$ cat src/rtl/ir_sequencer.sv
// -----------------------------------------------------------------------------
// ir_sequencer
//
// Fetch/decode/execute control FSM for the 8-bit processor datapath. It steps
// through instruction fetch (via the address register and synchronous-read
// memory), decodes the opcode/src/dest fields of the instruction register and
// drives the bus mux selects and load strobes of every datapath step.
//
// Optional feature macro: ILLEGAL_TRAP_EN
//   defined   - an illegal opcode (9..14) seen in S_DEC sets the sticky err
//               flag and parks the FSM in S_HALT.
//   undefined - an illegal opcode is treated as NOP and err is tied to 0.
//
// Parameters
//   word_size   width of the instruction input (8)
//   op_size     opcode field width, instruction[7:4] (4)
//
// Ports
//   clk          in   rising-edge clock
//   rst          in   asynchronous active-high reset
//   instruction  in   instruction register output {opcode, src, dest}
//   zero         in   zero flag from the Z register (used only in S_DEC)
//   load_ir      out  instruction register load
//   load_add_r   out  address register load
//   load_pc      out  program counter load
//   inc_pc       out  program counter increment
//   load_reg     out  one-hot register file write enable, R0..R3
//   load_reg_y   out  ALU operand Y load
//   load_reg_z   out  zero flag register load
//   sel_bus1     out  Bus1 source: 0..3 = R0..R3, 4 = PC
//   sel_bus2     out  Bus2 source: 0 = ALU, 1 = Bus1, 2 = memory
//   alu_op       out  opcode passed through to the ALU
//   write        out  memory write strobe
//   halted       out  high while in S_HALT
//   err          out  sticky illegal-opcode flag
// -----------------------------------------------------------------------------
module ir_sequencer #(
    parameter int word_size = 8,
    parameter int op_size   = 4
) (
    input  logic                 clk,
    input  logic                 rst,
    input  logic [word_size-1:0] instruction,
    input  logic                 zero,
    output logic                 load_ir,
    output logic                 load_add_r,
    output logic                 load_pc,
    output logic                 inc_pc,
    output logic [3:0]           load_reg,
    output logic                 load_reg_y,
    output logic                 load_reg_z,
    output logic [2:0]           sel_bus1,
    output logic [1:0]           sel_bus2,
    output logic [op_size-1:0]   alu_op,
    output logic                 write,
    output logic                 halted,
    output logic                 err
);

    typedef enum logic [3:0] {
        S_IDLE = 4'd0,
        S_FET1 = 4'd1,
        S_FET2 = 4'd2,
        S_DEC  = 4'd3,
        S_EX1  = 4'd4,
        S_RD1  = 4'd5,
        S_RD2  = 4'd6,
        S_WR1  = 4'd7,
        S_WR2  = 4'd8,
        S_BR1  = 4'd9,
        S_BR2  = 4'd10,
        S_HALT = 4'd11
    } state_t;

    localparam logic [op_size-1:0] OP_NOP  = op_size'(0);
    localparam logic [op_size-1:0] OP_ADD  = op_size'(1);
    localparam logic [op_size-1:0] OP_SUB  = op_size'(2);
    localparam logic [op_size-1:0] OP_AND  = op_size'(3);
    localparam logic [op_size-1:0] OP_NOT  = op_size'(4);
    localparam logic [op_size-1:0] OP_RD   = op_size'(5);
    localparam logic [op_size-1:0] OP_WR   = op_size'(6);
    localparam logic [op_size-1:0] OP_BR   = op_size'(7);
    localparam logic [op_size-1:0] OP_BRZ  = op_size'(8);
    localparam logic [op_size-1:0] OP_HALT = op_size'(15);

    localparam logic [2:0] BUS1_PC   = 3'd4;
    localparam logic [1:0] BUS2_ALU  = 2'd0;
    localparam logic [1:0] BUS2_BUS1 = 2'd1;
    localparam logic [1:0] BUS2_MEM  = 2'd2;

    state_t               state;
    logic [op_size-1:0]   opcode;
    logic [1:0]           src;
    logic [1:0]           dest;

    assign opcode = instruction[word_size-1 -: op_size];
    assign src    = instruction[3:2];
    assign dest   = instruction[1:0];

    function automatic logic [3:0] reg_onehot(input logic [1:0] idx);
        return 4'b0001 << idx;
    endfunction

    // -------------------------------------------------------------------------
    // State register and sticky error flag
    // -------------------------------------------------------------------------
`ifdef ILLEGAL_TRAP_EN
    logic err_q;
`endif

    always_ff @(posedge clk or posedge rst) begin
        if (rst) begin
            state <= S_IDLE;
`ifdef ILLEGAL_TRAP_EN
            err_q <= 1'b0;
`endif
        end else begin
            case (state)
                S_IDLE: state <= S_FET1;
                S_FET1: state <= S_FET2;
                S_FET2: state <= S_DEC;
                S_DEC: begin
                    case (opcode)
                        OP_NOP:                 state <= S_FET1;
                        OP_ADD, OP_SUB, OP_AND: state <= S_EX1;
                        OP_NOT:                 state <= S_FET1;
                        OP_RD:                  state <= S_RD1;
                        OP_WR:                  state <= S_WR1;
                        OP_BR:                  state <= S_BR1;
                        // Not-taken BRZ skips its address byte via inc_pc in S_DEC.
                        OP_BRZ:                 state <= zero ? S_BR1 : S_FET1;
                        OP_HALT:                state <= S_HALT;
                        default: begin
`ifdef ILLEGAL_TRAP_EN
                            state <= S_HALT;
                            err_q <= 1'b1;
`else
                            state <= S_FET1;
`endif
                        end
                    endcase
                end
                S_EX1:  state <= S_FET1;
                S_RD1:  state <= S_RD2;
                S_RD2:  state <= S_FET1;
                S_WR1:  state <= S_WR2;
                S_WR2:  state <= S_FET1;
                S_BR1:  state <= S_BR2;
                S_BR2:  state <= S_FET1;
                // Only reset leaves S_HALT.
                S_HALT: state <= S_HALT;
                default: state <= S_IDLE;
            endcase
        end
    end

`ifdef ILLEGAL_TRAP_EN
    assign err = err_q;
`else
    assign err = 1'b0;
`endif

    // -------------------------------------------------------------------------
    // Output decode
    // Outputs are a pure function of state/instruction/zero. They are also
    // gated with rst so every output (alu_op and halted included) is 0 for
    // the whole reset interval, and a write in S_WR2 is cut the instant rst
    // rises rather than waiting for the state register to settle.
    // -------------------------------------------------------------------------
    always_comb begin
        load_ir    = 1'b0;
        load_add_r = 1'b0;
        load_pc    = 1'b0;
        inc_pc     = 1'b0;
        load_reg   = 4'b0000;
        load_reg_y = 1'b0;
        load_reg_z = 1'b0;
        sel_bus1   = 3'd0;
        sel_bus2   = BUS2_ALU;
        alu_op     = '0;
        write      = 1'b0;
        halted     = 1'b0;

        if (!rst) begin
            alu_op = opcode;
            case (state)
                S_FET1: begin
                    sel_bus1   = BUS1_PC;
                    sel_bus2   = BUS2_BUS1;
                    load_add_r = 1'b1;
                end
                S_FET2: begin
                    sel_bus2 = BUS2_MEM;
                    load_ir  = 1'b1;
                    inc_pc   = 1'b1;
                end
                S_DEC: begin
                    case (opcode)
                        OP_ADD, OP_SUB, OP_AND: begin
                            sel_bus1   = {1'b0, src};
                            load_reg_y = 1'b1;
                        end
                        OP_NOT: begin
                            sel_bus1   = {1'b0, src};
                            sel_bus2   = BUS2_ALU;
                            load_reg   = reg_onehot(dest);
                            load_reg_z = 1'b1;
                        end
                        // Memory and branch ops first point the address
                        // register at the operand byte that follows.
                        OP_RD, OP_WR, OP_BR: begin
                            sel_bus1   = BUS1_PC;
                            sel_bus2   = BUS2_BUS1;
                            load_add_r = 1'b1;
                        end
                        OP_BRZ: begin
                            if (zero) begin
                                sel_bus1   = BUS1_PC;
                                sel_bus2   = BUS2_BUS1;
                                load_add_r = 1'b1;
                            end else begin
                                inc_pc = 1'b1;
                            end
                        end
                        default: ;
                    endcase
                end
                S_EX1: begin
                    sel_bus1   = {1'b0, dest};
                    sel_bus2   = BUS2_ALU;
                    load_reg   = reg_onehot(dest);
                    load_reg_z = 1'b1;
                end
                S_RD1, S_WR1: begin
                    // Operand byte holds the data address; consume it.
                    sel_bus2   = BUS2_MEM;
                    load_add_r = 1'b1;
                    inc_pc     = 1'b1;
                end
                S_RD2: begin
                    sel_bus2 = BUS2_MEM;
                    load_reg = reg_onehot(dest);
                end
                S_WR2: begin
                    sel_bus1 = {1'b0, src};
                    write    = 1'b1;
                end
                S_BR1: begin
                    sel_bus2   = BUS2_MEM;
                    load_add_r = 1'b1;
                end
                S_BR2: begin
                    sel_bus2 = BUS2_MEM;
                    load_pc  = 1'b1;
                end
                S_HALT: halted = 1'b1;
                default: ;
            endcase
        end
    end

endmodule

$ cat config.mk
export PLATFORM = asap7
export DESIGN_NAME = ir_sequencer
export DESIGN_NICKNAME = d
export VERILOG_FILES = /design/src/rtl/ir_sequencer.sv
export SDC_FILE = /design/constraint.sdc
export NUM_CORES = 1
export LEC_CHECK = 0
export BUFFER_PORTS_ARGS = -buffer_cell BUFx4_ASAP7_75t_R
export CAP_MARGIN = 15
export CORE_MARGIN = 1
export CORE_UTILIZATION = 50
export CORNER = BC
export DETAILED_ROUTE_END_ITERATION = 12
export PLACE_DENSITY = 0.83
export SLEW_MARGIN = 25
export SYNTH_ARGS = -nofsm -noshare
export SYNTH_HDL_FRONTEND = slang
export SYNTH_SLANG_ARGS = --single-unit
$ cat constraint.sdc
# times in ps, capacitances in fF
create_clock -name clk -period 480 [get_ports clk]
set_input_delay 48 -clock clk [delete_from_list [all_inputs] [get_ports clk]]
set_output_delay 48 -clock clk [all_outputs]
set_load 2 [all_outputs]
Yosys cells after proc, flatten, opt, wreduce, memory -nomap -nowiden
Cells that the tools add are included.
{"block": "word_totals", "reg_bits": 4, "inputBits": 11, "out_inout_bits": 22, "word_cells": 68}
{"block": "classes", "eq_ne": 20, "shifts": 1, "n_mux": 37, "reduce_logical": 9}
{"op": "4-bit by 3-bit == test with 1-bit output, second input constant", "n": 8}
{"op": "4-bit one-hot mux with 8 select lines", "n": 1}
{"op": "4-bit == test, second input constant", "n": 6}
{"op": "4-bit one-hot mux with 6 select lines", "n": 1}
{"op": "1-bit two-way mux", "n": 19}
{"op": "4-bit by 2-bit == test with 1-bit output, second input constant", "n": 4}
{"op": "4-bit two-way mux", "n": 4}
{"op": "3-bit one-hot mux with 4 select lines", "n": 1}
{"op": "1-bit one-hot mux with 2 select lines", "n": 5}
{"op": "3-bit one-hot mux with 3 select lines", "n": 1}
{"op": "3-bit OR reduction", "n": 3}
{"op": "4-bit by 1-bit == test with 1-bit output, second input constant", "n": 2}
{"op": "4-bit one-hot mux with 2 select lines", "n": 1}
{"op": "4-bit OR reduction", "n": 2}
{"op": "3-bit two-way mux", "n": 2}
{"op": "2-bit one-hot mux with 3 select lines", "n": 1}
{"op": "6-bit OR reduction", "n": 1}
{"op": "5-bit OR reduction", "n": 1}
{"op": "4-bit logical NOT", "n": 1}
{"op": "1-bit by 2-bit << shifter with 4-bit output, first input constant", "n": 1}
{"op": "2-bit two-way mux", "n": 1}
{"op": "2-bit OR reduction", "n": 1}

Depth between registers and ports, before layout
Gate-level depths: netlist of the first run.
{"block": "depth", "word_depth": 5, "mapped_depth": 6, "depth_no_buf": 4}

Worst setup path after synthesis of the first run
No wires, ideal clock.
{"block": "synth_path", "path_kind": "input -> output", "from": "input instruction[6]", "to": "output sel_bus2[0]", "t_arrival_ps": 162.0, "required_ps": 432.0, "slack_ps": 270.0, "stages": 6, "n_path_buf": 2, "cell_sequence": "BUFx3 > INVx1 > AND4x1 > OR3x1 > AND5x2 > BUFx2"}
{"block": "synth_via", "elab_chain_cells": 5, "word_cells_on_any_way": 8, "classes_between": "4 x eq/ne; 3 x mux; 1 x reduce/logical"}
{"item": "start: declaration", "line_no": "43", "rtl": "input logic [word_size-1:0] instruction,"}
{"item": "4-bit by 3-bit == test with 1-bit output", "line_no": "198", "rtl": "case (opcode)"}
{"item": "3-bit OR reduction", "line_no": "198"}
{"item": "1-bit one-hot mux with 2 select lines (*)", "line_no": "198"}
{"item": "2-bit one-hot mux with 3 select lines (*)", "line_no": "186", "rtl": "case (state)"}
{"item": "2-bit two-way mux (*)", "line_no": "184", "rtl": "if (!rst) begin"}
{"item": "end: declaration", "line_no": "53", "rtl": "output logic [1:0] sel_bus2,"}
Every way passes the cells marked *; elsewhere a longest branch is shown, timed or not.

Worst setup path after layout of the first run
{"block": "layout_path", "from": "register state[0]", "to": "output load_reg[2]"}
{"block": "layout_via", "elab_chain_cells": 4, "word_cells_on_any_way": 6, "classes_between": "3 x eq/ne; 2 x mux; 1 x reduce/logical"}
{"item": "start: declaration", "line_no": "91", "rtl": "state_t state;"}
{"item": "start signal: assignment", "line_no": "131", "rtl": "OP_BRZ: state <= zero ? S_BR1 : S_FET1;"}
{"item": "4-bit by 3-bit == test with 1-bit output", "line_no": "186"}
{"item": "2-bit OR reduction (no line)"}
{"item": "4-bit one-hot mux with 2 select lines (*)", "line_no": "186"}
{"item": "4-bit two-way mux (*)", "line_no": "184"}
{"item": "end: declaration", "line_no": "49", "rtl": "output logic [3:0] load_reg,"}
Marks and branches as above.

==> impl_metrics.csv, run 1 <==
group,metric,value,unit
critical_path,cp.depth,5,
critical_path,cp-endpoint,"load_reg[2]",
cts,hold_buffers,0,
final_layout,layout_commonest_cell,"BUFx4",
timing,finClkSkew,0.872,ps
synthesis,seq_area_frac_synth,15.5,%
worst_hold_path,hp-class,"input pin to asynchronous set/reset pin",
placement,io_buffers,31,
critical_path,path_cells,"INVx4 > AND5x2 > AO33x2 > AND4x2 > BUFx4",
critical_path,cp_top_family,"flip-flops",
global_routing,grt_pass1_wl,392,um
critical_path,rr_worst_depth,4,
drt,first_pass_iters,2,
final_layout,antennaDiodeCount,0,
timing,rsz0062_at_grt,"no",
placement,hpwlAfterDp,186,um
critical_path,critPathLaunchType,"register",
synthesis,synth.cell_area,9.81,um^2
final_layout,drive_above_1_share,58.3,%
timing,fin_crit_sh,58.3,%
final_layout,fin_area,13.5,um^2
global_routing,grt_pass1_vias,940,
die,placementRows,16,
critical_path,reg2reg_from,"state[2]",
timing,holdWs,51.6,ps
placement,placed_area,13.3,um^2
critical_path,cp_data_arrival_time,232,ps
timing,fin_crit,280,ps
synthesis,synth_seq_cells,4,
cts,cts_max_level,1,
drt,top_layer,"M5",
synthesis,syn_inst,87,
placement,gp_congestion,0.481,
synthesis,synth_top_area_cell,"DFFASRHQNx1",
die,die-area,41.3,um^2
critical_path,slowest_delay,76,ps
die,io_pins,33,
drt,drc,0,
timing,tightest_slew,105,ps
outcome,status,"completed",
final_layout,nFillCells,109,
global_routing,grt_overflow_total,0,
critical_path,path_class,"register to output port",
final_layout,reg_top3,"state: 4 flops",
timing,setup_tns,0,ps
synthesis,yosysUniqueCellTypes,30,
cts,cts.clk_slew.worst_paths,7,ps
power_and_ir_drop,power.leakage,8.38,nW
synthesis,synth_top_area_share,15.5,%
critical_path,startpoint,"state[0]",
critical_path,cp-end-kind,"output port",
timing,fmax,3.57,GHz
job,maxCapViolations,0,
drt,vias,982,
drt,m4WireLength,23,um
cts,cts_buffers,3,
power_and_ir_drop,finalPower,0.000153,W
drt,ant_nets,0,
timing,slew_violations,0,
power_and_ir_drop,powerDensity,11400,nW/um^2
drt,wl,233,um
timing,hold_viol,0,
timing,max-slew-margin-rel,67.3,%
drt,first_iter_violations,38,
final_layout,multiInputGateArea,6.88,um^2
critical_path,r2r_setup_slack,295,ps
timing,setup_viol,0,
die,start_util,51.9,%
die,die_h,6.43,um
die,fp.coreArea,18.9,um^2
critical_path,timing.rr.end,"state[0]",
global_routing,grt_max_degree,22,
final_layout,finalCoreUtilization,71.5,%
critical_path,worstPathRequired,432,ps
global_routing,track_usage,7.11,%
synthesis,avgSynthCellArea,0.113,um^2
die,die_x,6.43,um
drt,vias_per_cell,6.68,
drt,routedWlPerCell,1.59,um
critical_path,worst-path-max-fanout,15,
cts,post_cts_resized,0,
drt,drt-m2-wl,77,um
synthesis,synth.area.top_cells,"DFFASRHQNx1 (15%), OA211x2 (8.3%), AND3x1 (8.0%)",
synthesis,yosys_warnings,1,
final_layout,register_area,1.52,um^2
final_layout,regMostFlops,"state",
cts,post_cts.repair.setup_buffers,0,
cts,insertion_delay,25,ps
final_layout,final_cell_mix,"BUFx4 (31), AND3x1 (9), INVx1 (7), OA211x2 (7), AO21x1 (6)",
cts,cts_sinks,4,
critical_path,cp_slowest_cell,"DFFASRHQNx1",
critical_path,critPathBufInv,2,
cts,clockBufferDepth,2,
cts,cts_root_buffer,"BUFx2",
power_and_ir_drop,peakVddDrop,3100,uV
final_layout,largest_register_ffs,4,
final_layout,syn2layout_area_growth,37.6,%
final_layout,nets,128,
cts,cts_tree,"done",
drt,dr_wl_m3,114,um
-- area by class of cell --
type                            instances  share of cell area [%]
Clock buffer                            3                    1.62
Sequential cell                         4                    11.2
Tap cell                               32                    6.91
Inverter                               11                    4.21
Tie cell                                5                    1.62
Multi-Input combinational cell         61                    51.0
Timing Repair Buffer                   31                    23.4
-- worst min path at each step --
stage,to,cells past startpoint,slack [ps],startpoint
finish,state[1],2,52,rst
global route,state[1],2,54,rst
CTS,state[3],2,52,rst
detailed placement,state[1],1,75,state[3]
global placement,state[1],1,74,state[3]
floorplan,state[2],2,57,instruction[5]
-- Yosys cell counts --
library cell and number:
AND5x1 1, OA31x2 1, DFFASRHQNx1 4, OR2x2 1
AO21x1 6, NAND2x1 1, AND3x1 9, NOR2x1 2
NOR2x2 1, XNOR2x2 2, AO33x2 1, NAND3x1 1
BUFx2 6, BUFx6f 1, INVx2 3, AND4x1 5
INVx4 1, TIELOx1 1, BUFx3 2, OA21x2 5
AND4x2 4, AND2x2 5, OA211x2 7, AND5x2 2
TIEHIx1 1, OR5x1 1, AO221x1 2, INVx1 7
OR3x1 2, OR4x1 2
-- layer usage --
metal / track usage, % / vias up
M1: - / 373
M2: 13.6 / 504
M3: 13.7 / 82
M4: 3.74 / 23
M5: 3.93 / 0
M6: 0 / 0
M7: 0 / -
-- worst register-to-register path, stage by stage (launching register included) --
cell and delay (ps):
DFFASRHQNx1 77, INVx2 28, OR4x1 30, OR4x1 31
AND3x1 15
-- report_power, final --
part	total, W	leakage, nW	switching (W)	internal [W]
clock	0.0000131	0.130	0.00000489	0.00000822
sequential	0.0000424	0.450	0.0000227	0.0000197
combinational	0.0000978	7.80	0.0000394	0.0000585
-- cells by family after synthesis --
kind of cell,Yosys count,share of synthesized area [%]
flops,4,15.5
other cells,2,0.892
xor+xnor,2,3.27
compound gates,22,25.6
buf+inv,20,13.5
simple gates,37,41.3
-- per-stage QoR --
stage	setup WS, ps	cells
2_1_floorplan	270	90
3_3_place_gp	232	144
3_5_place_dp	230	144
4_1_cts	203	147
5_1_grt	196	147
6_report	200	147
No activity file was read; power rests on OpenSTA's default activity.
==> inputs of run 2 (changes only) <==
--- a/config.mk
+++ b/config.mk
@@ -8,10 +8,10 @@
 export BUFFER_PORTS_ARGS = -buffer_cell BUFx4_ASAP7_75t_R
 export CAP_MARGIN = 15
 export CORE_MARGIN = 1
-export CORE_UTILIZATION = 50
+export CORE_UTILIZATION = 44
 export CORNER = BC
 export DETAILED_ROUTE_END_ITERATION = 12
-export PLACE_DENSITY = 0.83
+export PLACE_DENSITY = 0.77
 export SLEW_MARGIN = 25
 export SYNTH_ARGS = -nofsm -noshare
 export SYNTH_HDL_FRONTEND = slang
==> constraint.sdc (replaced) <==
# times in ps, capacitances in fF
create_clock -name clk -period 240 [get_ports clk]
set_input_delay 24 -clock clk [delete_from_list [all_inputs] [get_ports clk]]
set_output_delay 24 -clock clk [all_outputs]
set_load 2 [all_outputs]
==> impl_metrics.csv, run 2 (synthesized netlist as in run 1, its figures left out) <==
group,metric,value,unit
final_layout,final_cell_mix,"BUFx4 (31), AND3x1 (9), INVx1 (7), OA211x2 (7), AO21x1 (6)",
drt,drc,0,
placement,placed_area,13.7,um^2
timing,fin_crit_sh,91.7,%
final_layout,nFillCells,147,
die,fp.coreArea,21.3,um^2
final_layout,antennaDiodeCount,0,
drt,wl,245,um
critical_path,worstPathRequired,216,ps
die,die-area,45.2,um^2
critical_path,critPathLaunchType,"register",
timing,hold_viol,0,
drt,ant_nets,0,
drt,first_iter_violations,40,
final_layout,fin_cells,153,
drt,vias_per_cell,6.57,
cts,cts_tree,"done",
die,start_util,46.0,%
final_layout,fin_area,13.9,um^2
critical_path,cp-end-kind,"output port",
cts,cts_buffers,3,
final_layout,layout_commonest_cell,"BUFx4",
cts,cts.clk_slew.worst_paths,8,ps
final_layout,nets,132,
timing,fin_crit,220,ps
global_routing,grt_max_degree,22,
timing,max-slew-margin-rel,66.4,%
critical_path,cp_top_family,"flip-flops",
critical_path,worst-path-max-fanout,7,
cts,hold_buffers,0,
global_routing,grt_pass1_vias,902,
critical_path,cp_data_arrival_time,196,ps
final_layout,reg_top3,"state: 4 flops",
die,io_pins,33,
cts,cts_root_buffer,"BUFx2",
final_layout,syn2layout_area_growth,41.8,%
die,placementRows,17,
power_and_ir_drop,power.leakage,8.76,nW
placement,hpwlAfterDp,192,um
global_routing,track_usage,6.83,%
cts,post_cts_resized,0,
timing,finClkSkew,0.737,ps
cts,cts_max_level,1,
critical_path,slowest_delay,55,ps
placement,io_buffers,31,
cts,post_cts.repair.setup_buffers,0,
global_routing,grt_pass1_wl,392,um
cts,insertion_delay,25,ps
critical_path,path_class,"register to output port",
die,die_h,6.72,um
final_layout,largest_register_ffs,4,
timing,slew_violations,0,
timing,rsz0062_at_grt,"no",
timing,setup_tns,0,ps
placement,gp_congestion,0.481,
global_routing,grt_overflow_total,0,
die,die_x,6.72,um
cts,cts_sinks,4,
worst_hold_path,hp-class,"input pin to asynchronous set/reset pin",
timing,setup_viol,0,
critical_path,cp_slowest_cell,"DFFASRHQNx1",
power_and_ir_drop,powerDensity,23100,nW/um^2
placement,dp.cells,150,
job,maxCapViolations,0,
timing,tightest_slew,108,ps
critical_path,path_cells,"INVx2 > AND4x1 > AO221x1 > AND3x1 > BUFx4",
power_and_ir_drop,finalPower,0.000321,W
critical_path,critPathBufInv,2,
final_layout,drive_above_1_share,59.7,%
drt,first_pass_iters,2,
final_layout,regMostFlops,"state",
timing,fmax,4.54,GHz
outcome,status,"completed",
drt,vias,1005,
cts,clockBufferDepth,2,
power_and_ir_drop,peakVddDrop,7510,uV
drt,routedWlPerCell,1.60,um
[run 2: cell types whose count changed in the layout (fill, tap and decap cells not counted), sizes merged]
cell,change
BUF,+4
[run 2: per-stage QoR]
stage               util (%)  setup slack [ps]  hold WS (ps)
detailed placement      64.2              48.4          53.0
global placement        64.2              48.6          53.3
floorplan                  -              62.0          33.1
global route            65.3              14.1          29.4
finish                  65.3              19.9          27.1
CTS                     65.3              20.2          26.7
[run 2: power breakdown]
| part | switching, W | internal, W |
|---|---|---|
| Clock | 0.0000110 | 0.0000165 |
| Combinational | 0.000114 | 0.000127 |
| Sequential | 0.0000136 | 0.0000393 |
| Total | 0.000139 | 0.000183 |
[run 2: path summary, 6_finish.rpt]
path	from	to	slack, ps	depth (start not counted)
setup reg to reg	state[0]	state[0]	84	4
max in group asynchronous	rst	state[3]	190	2
setup / recovery	state[2]	sel_bus1[0]	20	5
hold reg to reg	state[3]	state[1]	54	1
min in group clk	instruction[5]	state[2]	29	3
hold / removal	rst	state[0]	27	2
[run 2: cell type report]
| class | count | area, um^2 | area share (%) |
|---|---|---|---|
| tie cells | 5 | 0.219 | 1.57 |
| inverters | 11 | 0.569 | 4.09 |
| well taps | 34 | 0.991 | 7.13 |
| repair buffers | 35 | 3.51 | 25.3 |
| flip-flops and latches | 4 | 1.52 | 10.9 |
| multi-input cells | 61 | 6.88 | 49.5 |
| clock buffers | 3 | 0.219 | 1.57 |
[run 2: worst reg2reg max path: cells and delay by family (launching register included)]
family	cells	stage delay (ps)
simple gates	3	75
flops	1	49
buf+inv	1	28
[run 2: routing by layer]
metal  vias up  wire (um)  GRT usage [%]
M1         381          -              -
M2         539         84           14.6
M3          60        120           13.0
M4          25         24           3.50
M5           0         15           2.29
M6           0          0              0
M7           -          0              0
